==> src/rtl/sb_alloc.sv <==
// sb_alloc: in-order store-buffer ID allocator with commit tracking, oldest-first drain and flush recovery.
package config_pkg;
    typedef struct packed {
        int unsigned INSTR_PER_FETCH;
    } cfg_t;
    localparam cfg_t EmptyCfg = '{INSTR_PER_FETCH: 4};
endpackage

module sb_alloc #(
    parameter config_pkg::cfg_t Cfg = config_pkg::EmptyCfg,
    parameter int unsigned SB_DEPTH = 16,
    parameter int unsigned SB_IDX_WIDTH = $clog2(SB_DEPTH),
    localparam int unsigned W = Cfg.INSTR_PER_FETCH,
    localparam int unsigned CW = $clog2(W + 1)
) (
    input  logic                             clk_i,
    input  logic                             rst_ni,
    input  logic [W-1:0]                     alloc_req_i,
    input  logic                             alloc_fire_i,
    output logic                             alloc_ready_o,
    output logic [W-1:0][SB_IDX_WIDTH-1:0]   alloc_id_o,
    input  logic [CW-1:0]                    commit_cnt_i,
    output logic                             drain_valid_o,
    output logic [SB_IDX_WIDTH-1:0]          drain_id_o,
    input  logic                             drain_ready_i,
    input  logic                             flush_i,
    output logic [SB_IDX_WIDTH:0]            free_cnt_o,
    output logic                             empty_o
);
    localparam int unsigned PW = SB_IDX_WIDTH + 1;

    logic [PW-1:0] r_head, r_cmt, r_tail;
    logic [PW-1:0] w_used, w_n_req, w_cmt_next, w_tail_next;

    // Each requesting lane takes tail plus the number of older requesting lanes.
    always_comb begin
        w_n_req = '0;
        for (int i = 0; i < W; i++) begin
            alloc_id_o[i] = alloc_req_i[i] ? r_tail[SB_IDX_WIDTH-1:0] + w_n_req[SB_IDX_WIDTH-1:0] : '0;
            w_n_req = w_n_req + PW'(alloc_req_i[i]);
        end
    end

    assign w_used        = r_tail - r_head;
    assign free_cnt_o    = PW'(SB_DEPTH) - w_used;
    assign empty_o       = (w_used == '0);
    assign alloc_ready_o = (w_n_req <= free_cnt_o);
    assign drain_valid_o = (r_head != r_cmt);
    assign drain_id_o    = r_head[SB_IDX_WIDTH-1:0];
    assign w_cmt_next    = r_cmt + PW'(commit_cnt_i);
    // Flush keeps committed stores, including those committed this same cycle.
    assign w_tail_next   = flush_i ? w_cmt_next :
                           (alloc_fire_i && alloc_ready_o) ? r_tail + w_n_req : r_tail;

    always_ff @(posedge clk_i or negedge rst_ni) begin
        if (!rst_ni) begin
            r_head <= '0;
            r_cmt  <= '0;
            r_tail <= '0;
        end else begin
            r_head <= r_head + PW'(drain_valid_o && drain_ready_i);
            r_cmt  <= w_cmt_next;
            r_tail <= w_tail_next;
        end
    end

    a_commit_in_range: assert property (@(posedge clk_i) disable iff (!rst_ni)
        PW'(commit_cnt_i) <= r_tail - r_cmt);
endmodule
==> config.mk <==
export PLATFORM = asap7
export DESIGN_NAME = sb_alloc
export DESIGN_NICKNAME = d
export VERILOG_FILES = /design/src/rtl/sb_alloc.sv
export SDC_FILE = /design/constraint.sdc
export NUM_CORES = 1
export LEC_CHECK = 0
export ABC_AREA = 1
export BUFFER_PORTS_ARGS = -buffer_cell BUFx2_ASAP7_75t_R
export CORE_UTILIZATION = 56
export CORNER = TC
export DETAILED_ROUTE_END_ITERATION = 12
export MAX_ROUTING_LAYER = M5
export PLACE_DENSITY_LB_ADDON = 0.2
export SLEW_MARGIN = 20
export SYNTH_ARGS = -nofsm -noshare
export SYNTH_HDL_FRONTEND = slang
export SYNTH_SLANG_ARGS = --single-unit
export TNS_END_PERCENT = 5
==> constraint.sdc <==
# times in ps, capacitances in fF
create_clock -name clk_i -period 520 [get_ports clk_i]
set_input_delay 26 -clock clk_i [delete_from_list [all_inputs] [get_ports clk_i]]
set_output_delay 26 -clock clk_i [all_outputs]
set_load 5 [all_outputs]
==> results.toml, run 1 <==
[cts]
h-tree-depth = 1
clk_pin_slew_worst_setup_hold_paths_ps = 32
cts_tree = "done"
setup_fix_bufs_post_cts = 0
cts-buffers-inserted = 3
cts-root-buf = "BUFx2_ASAP7_75t_R"
insertion_delay_ps = 45
postCtsHoldBufs = 2
cts.path.max_buffers = 2
cts_sinks = 15
cts.repair.resized = 0

[die]
die_x_um = 8.71
core_area_um2 = 43.0
pin_count = 40
die_area_um2 = 75.8
die_height_um = 8.71
core.rowCount = 24
initial_utilization_pct = 58.6

[grt]
grt_start_max_net_pins = 16
grt_first_pass_wirelength_um = 730
grt_overflow_total = 0
gr_util_all_layers_pct = 9.45
vias_in_the_first_global_route = 1647

[cells_and_area]
final_cell_utilization_of_the_core_pct = 69.2
fillers = 248
area.sequential_um2 = 5.69
fin_nets = 273
multi_input_comb_area_um2 = 16.7
antennaDiodeCount = 0
drive_above_1_share_pct = 40.7
area_growth_syn_to_fin_pct = 18.2

[sta]
rsz_0062_raised_after_global_routing = "false"
maxSlewHeadroom_pct = 69.8
post-route-period-util_pct = 89.9
final.setup.tns_ps = 0
fin_worst_hold_slack_ps = 5.90
final_hold_viol_count = 0
period_needed_ps = 467
achievable-frequency_ghz = 2.14
timing.clock.skew_ps = 4.92
tightestPinTransition_ps = 96.7
report.final.setup_viol = 0
report.final.slew_viol_count = 0

[detailed_routing]
pre_repair_dr_iteration_count = 2
detail-route-antenna-nets = 0
avgViaCountPerCell = 5.70
detail_route.wirelength_um = 424
detailedRoute.firstIterationViolations = 33
route.vias.total = 1716
routed_length_per_placed_instance_um = 1.41
drt_drc_violations_left = 0

[synthesis]
syn_area_um2 = 25.2
post_synthesis_cell_count = 202
synth-async-reset-ratio_pct = 100
synth_cell_type_count = 30
ys.flop_type = "DFFASRHQNx1_ASAP7_75t_R"
ys_seq_elements = 15
avgSynthCellArea_um2 = 0.125
synth.yosys.warnings = 1
synth-seq-area-share_pct = 22.6

[min_path]
worst_min_delay_path_startpoint = "commit_cnt_i[0]"
holdCritPathClass = "in -> reg"

[setup_path]
element_type_at_the_critical_path_start = "flip-flop"
critical_path_peak_fanout = 5
reg2reg_from = "r_tail[0]$_DFFE_PN0P_"
arrival_ps = 441
cp.required_ps = 494
timing.critical_path.to_type = "primary output"
worstSetupPathType = "reg -> out"
setup.worst_path.start = "r_tail[0]$_DFFE_PN0P_"

[flow_run]
max-cap-violations = 0

[placed_design]
detailedPlacementHpwl_um = 376
gp_congestion = 0.538
portBuffers = 39

[status]
status = "completed"
[kinds of logic after synthesis]
logic type	share of synthesized area [%]
simple gates	32.4
buf+inv	10.9
compound gates	14.5
xor+xnor	13.4
flops	22.6
fa+ha+maj	6.19
other cells	0.174
[Yosys cell counts (2+ instances only)]
| library cell | instances | area [um2] |
|---|---|---|
| NAND2x1_ASAP7_75t_R | 11 | 0.962 |
| BUFx6f_ASAP7_75t_R | 2 | 0.292 |
| OAI21x1_ASAP7_75t_R | 10 | 1.17 |
| NAND3x1_ASAP7_75t_R | 8 | 1.28 |
| OA21x2_ASAP7_75t_R | 9 | 0.919 |
| INVx1_ASAP7_75t_R | 32 | 1.40 |
| FAx1_ASAP7_75t_R | 7 | 1.43 |
| BUFx2_ASAP7_75t_R | 6 | 0.437 |
| NOR2x2_ASAP7_75t_R | 2 | 0.292 |
| OR3x1_ASAP7_75t_R | 3 | 0.262 |
| XNOR2x2_ASAP7_75t_R | 7 | 1.12 |
| AO21x1_ASAP7_75t_R | 11 | 0.962 |
| XOR2x2_ASAP7_75t_R | 14 | 2.25 |
| DFFASRHQNx1_ASAP7_75t_R | 15 | 5.69 |
| NAND2x2_ASAP7_75t_R | 12 | 1.75 |
| AND3x1_ASAP7_75t_R | 9 | 0.787 |
| AOI21x1_ASAP7_75t_R | 4 | 0.467 |
| INVx2_ASAP7_75t_R | 2 | 0.117 |
| NOR2x1_ASAP7_75t_R | 24 | 2.10 |
| AND2x2_ASAP7_75t_R | 4 | 0.350 |
[sequential cells by signal (all words and copies together) (netlist names)]
name,cells
r_cmt,5
r_head,5
r_tail,5
[final timing paths]
| path | slack [ps] | end | depth (start not counted) |
|---|---|---|---|
| setup / recovery | 53 | alloc_ready_o | 10 |
| hold / removal | 6 | r_cmt[0]$_DFF_PN0_ | 2 |
| setup reg to reg | 75 | r_tail[4]$_DFFE_PN0P_ | 11 |
| hold reg to reg | 82 | r_cmt[4]$_DFF_PN0_ | 1 |
| max in group asynchronous | 484 | r_tail[4]$_DFFE_PN0P_ | 3 |
| min in group asynchronous | 12 | r_head[3]$_DFF_PN0_ | 3 |
[routing by layer]
layer	part of all wire [%]	GRT usage (%)	vias to the layer above	wire, um
M3	48	13.8	82	205
M1	-	-	687	-
M5	5.2	2.32	0	22
M4	7.1	1.89	31	30
M6	0	-	0	0
M7	0	-	-	0
M2	39	17.2	916	166
[through the flow]
| step | std cells | cell area (um2) | setup slack (ps) |
|---|---|---|---|
| floorplan | 216 | 25.8 | 96.5 |
| global placement | 295 | 29.3 | 80.9 |
| detailed placement | 295 | 29.3 | 68.0 |
| CTS | 301 | 29.8 | 48.2 |
| global route | 301 | 29.8 | 35.5 |
| finish | 301 | 29.8 | 52.6 |
[placed cells by master (no fill, tap or decap), drive strengths merged]
| cell | count |
|---|---|
| MAJ | 1 |
| OR3 | 3 |
| NAND3 | 9 |
| OAI21 | 10 |
| BUF | 45 |
| AO22 | 1 |
| INV | 39 |
| FA | 7 |
| XOR2 | 14 |
| OR2 | 1 |
| XNOR2 | 7 |
| AOI21 | 4 |
| NAND2 | 23 |
| AND2 | 4 |
| NOR2 | 26 |
| AND3 | 9 |
| TIEHI | 15 |
| AO21 | 11 |
| OA21 | 9 |
| DFFASRHQN | 15 |
[worst max-delay path: stages (launching register included)]
cell	delay, ps
DFFASRHQNx1_ASAP7_75t_R	96
NAND2x2_ASAP7_75t_R	42
AOI21x1_ASAP7_75t_R	22
MAJx2_ASAP7_75t_R	32
FAx1_ASAP7_75t_R	62
INVx1_ASAP7_75t_R	38
XOR2x2_ASAP7_75t_R	36
INVx2_ASAP7_75t_R	12
NOR2x2_ASAP7_75t_R	13
NAND2x1_ASAP7_75t_R	11
BUFx2_ASAP7_75t_R	29
[area by class of cell]
type                       count  area share (%)
tie                           15            2.20
clock buffer                   3           0.734
clock inverter                 1           0.294
multi-input combinational    139            56.2
sequential                    15            19.1
tap                           48            4.70
timing repair buffer          42            10.3
inverter                      38            6.46
Power of run 1 is not shown: default switching activity piles up to over one toggle a cycle in this logic, so the estimate is an artifact.
==> inputs of run 2 (changes only) <==
--- a/config.mk
+++ b/config.mk
@@ -9,6 +9,7 @@
 export BUFFER_PORTS_ARGS = -buffer_cell BUFx2_ASAP7_75t_R
 export CORE_UTILIZATION = 56
 export CORNER = TC
+export CTS_BUF_LIST = BUFx16f_ASAP7_75t_R
 export DETAILED_ROUTE_END_ITERATION = 12
 export MAX_ROUTING_LAYER = M5
 export PLACE_DENSITY_LB_ADDON = 0.2
==> constraint.sdc (replaced) <==
# times in ps, capacitances in fF
create_clock -name clk_i -period 520 [get_ports clk_i]
set_input_delay 26 -clock clk_i [delete_from_list [all_inputs] [get_ports clk_i]]
set_output_delay 26 -clock clk_i [all_outputs]
set_load 2 [all_outputs]
==> run 2 against run 1 <==
Net effect:
- die area is the same
- fmax grew 4.8%
- global-route usage grew 0.21 points
- flip-flop and latch count is the same
- via count grew 2.1%
- critical path type unchanged
- critical endpoint unchanged
- largest cell class unchanged
==> results.toml, run 2 (same netlist as run 1, synthesis figures left out) <==
[setup_path]
critical_path_peak_fanout = 5
element_type_at_the_critical_path_start = "flip-flop"
ff2ff_path_depth = 12
cp.required_ps = 494
arrival_ps = 420
reg2reg_from = "r_head[1]$_DFF_PN0_"
worstSetupPathType = "reg -> out"
timing.critical_path.to_type = "primary output"
regToRegSetupSlack_ps = 80
r2r-end = "r_tail[3]$_DFFE_PN0P_"

[cells_and_area]
area_growth_syn_to_fin_pct = 20.8
drive_above_1_share_pct = 40.5
layout.cells.most_common_list = "BUFx2_ASAP7_75t_R (40), INVx1_ASAP7_75t_R (32), NOR2x1_ASAP7_75t_R (24)"
layout.cells.non_filler = 300
antennaDiodeCount = 0
fin_nets = 272
leading_cell_type_in_the_layout_fill_and_taps_excluded = "BUFx2_ASAP7_75t_R"
largest_registers = "r_cmt: 5 flops, r_head: 5 flops, r_tail: 5 flops"

[cts]
cts-buffers-inserted = 3
insertion_delay_ps = 36
cts_tree = "done"
h-tree-depth = 1
clk_pin_slew_worst_setup_hold_paths_ps = 9
cts.path.max_buffers = 2
setup_fix_bufs_post_cts = 0
cts-root-buf = "BUFx16f_ASAP7_75t_R"
cts_sinks = 15

[detailed_routing]
detail-route-antenna-nets = 0
routed_length_per_placed_instance_um = 1.44
wl_m3_um = 210
m2_length_um = 159
detail_route.wirelength_um = 432
pre_repair_dr_iteration_count = 3
drt_drc_violations_left = 0
route.vias.total = 1752
detailedRoute.firstIterationViolations = 33
m4_length_um = 40
avgViaCountPerCell = 5.84

[sta]
report.final.slew_viol_count = 0
tightestPinTransition_ps = 98.2
achievable-frequency_ghz = 2.24
final_hold_viol_count = 0
timing.clock.skew_ps = 1.42
period_needed_ps = 446
rsz_0062_raised_after_global_routing = "false"
report.final.setup_viol = 0
final.setup.tns_ps = 0
post-route-period-util_pct = 85.8
maxSlewHeadroom_pct = 69.3

[placed_design]
detailedPlacementHpwl_um = 376
gp_congestion = 0.538
portBuffers = 39
dpl.cell_count = 295

[min_path]
holdCritPathClass = "in -> async"

[die]
initial_utilization_pct = 58.6
core.rowCount = 24
core_area_um2 = 43.0
die_height_um = 8.71
pin_count = 40
die_x_um = 8.71
die_area_um2 = 75.8

[grt]
grt_first_pass_wirelength_um = 741
vias_in_the_first_global_route = 1646
gr_util_all_layers_pct = 9.66
grt_start_max_net_pins = 16
grt_overflow_total = 0

[status]
status = "completed"

[flow_run]
max-cap-violations = 0
## run 2: worst max path at each step
| stage | start | to | slack [ps] | depth (start not counted) |
|---|---|---|---|---|
| finish | r_head[1]$_DFF_PN0_ | alloc_ready_o | 74 | 11 |
| global route | r_head[1]$_DFF_PN0_ | alloc_ready_o | 58 | 11 |
| CTS | r_head[1]$_DFF_PN0_ | alloc_ready_o | 70 | 11 |
| detailed placement | alloc_req_i[0] | r_tail[4]$_DFFE_PN0P_ | 68 | 13 |
| global placement | alloc_req_i[0] | r_tail[4]$_DFFE_PN0P_ | 81 | 13 |
| floorplan | r_tail[0]$_DFFE_PN0P_ | r_tail[0]$_DFFE_PN0P_ | 106 | 13 |
## run 2: timing repair
action / CTS / global route
endpoints found under the setup margin: 0 / 0
hold buffers: 1 / 0
hold endpoints to repair: 15 / 0
gates resized for setup: 0 / 0
## run 2: area by class of cell
| cell class | instances | area (um2) |
|---|---|---|
| clock inverters | 1 | 0.0875 |
| inverters | 38 | 1.92 |
| multi-input cells | 139 | 16.7 |
| well taps | 48 | 1.40 |
| clock buffers | 3 | 0.962 |
| repair buffers | 41 | 3.00 |
| flip-flops and latches | 15 | 5.69 |
| fillers | 241 | 12.6 |
| tie cells | 15 | 0.656 |
## run 2: metrics by stage
stage | worst slack (ps) | util [%] | cell area (um2) | hold WS (ps)
floorplan | 106 | - | 25.8 | 4.84
global route | 58.4 | 70.8 | 30.5 | 13.9
CTS | 69.9 | 70.8 | 30.5 | 13.0
detailed placement | 68.0 | 68.2 | 29.3 | 35.3
finish | 74.0 | 70.8 | 30.5 | 11.9
global placement | 80.9 | 68.2 | 29.3 | 35.8
## run 2: routing by layer
metal  part of all wire (%)  track usage [%]
M2                       37             17.4
M4                      9.3             2.05
M5                      5.1             2.38
M6                        0                -
M7                        0                -
M3                       49             14.2
## run 2: critical path, stage by stage, from the launching register on
cell and delay, ps:
DFFASRHQNx1_ASAP7_75t_R 86, INVx3_ASAP7_75t_R 27, NAND2x2_ASAP7_75t_R 23, AOI21x1_ASAP7_75t_R 19
MAJx2_ASAP7_75t_R 32, FAx1_ASAP7_75t_R 61, INVx1_ASAP7_75t_R 38, XOR2x2_ASAP7_75t_R 36
INVx2_ASAP7_75t_R 12, NOR2x2_ASAP7_75t_R 13, NAND2x1_ASAP7_75t_R 11, BUFx2_ASAP7_75t_R 22
Power of run 2 is left out for the same reason.
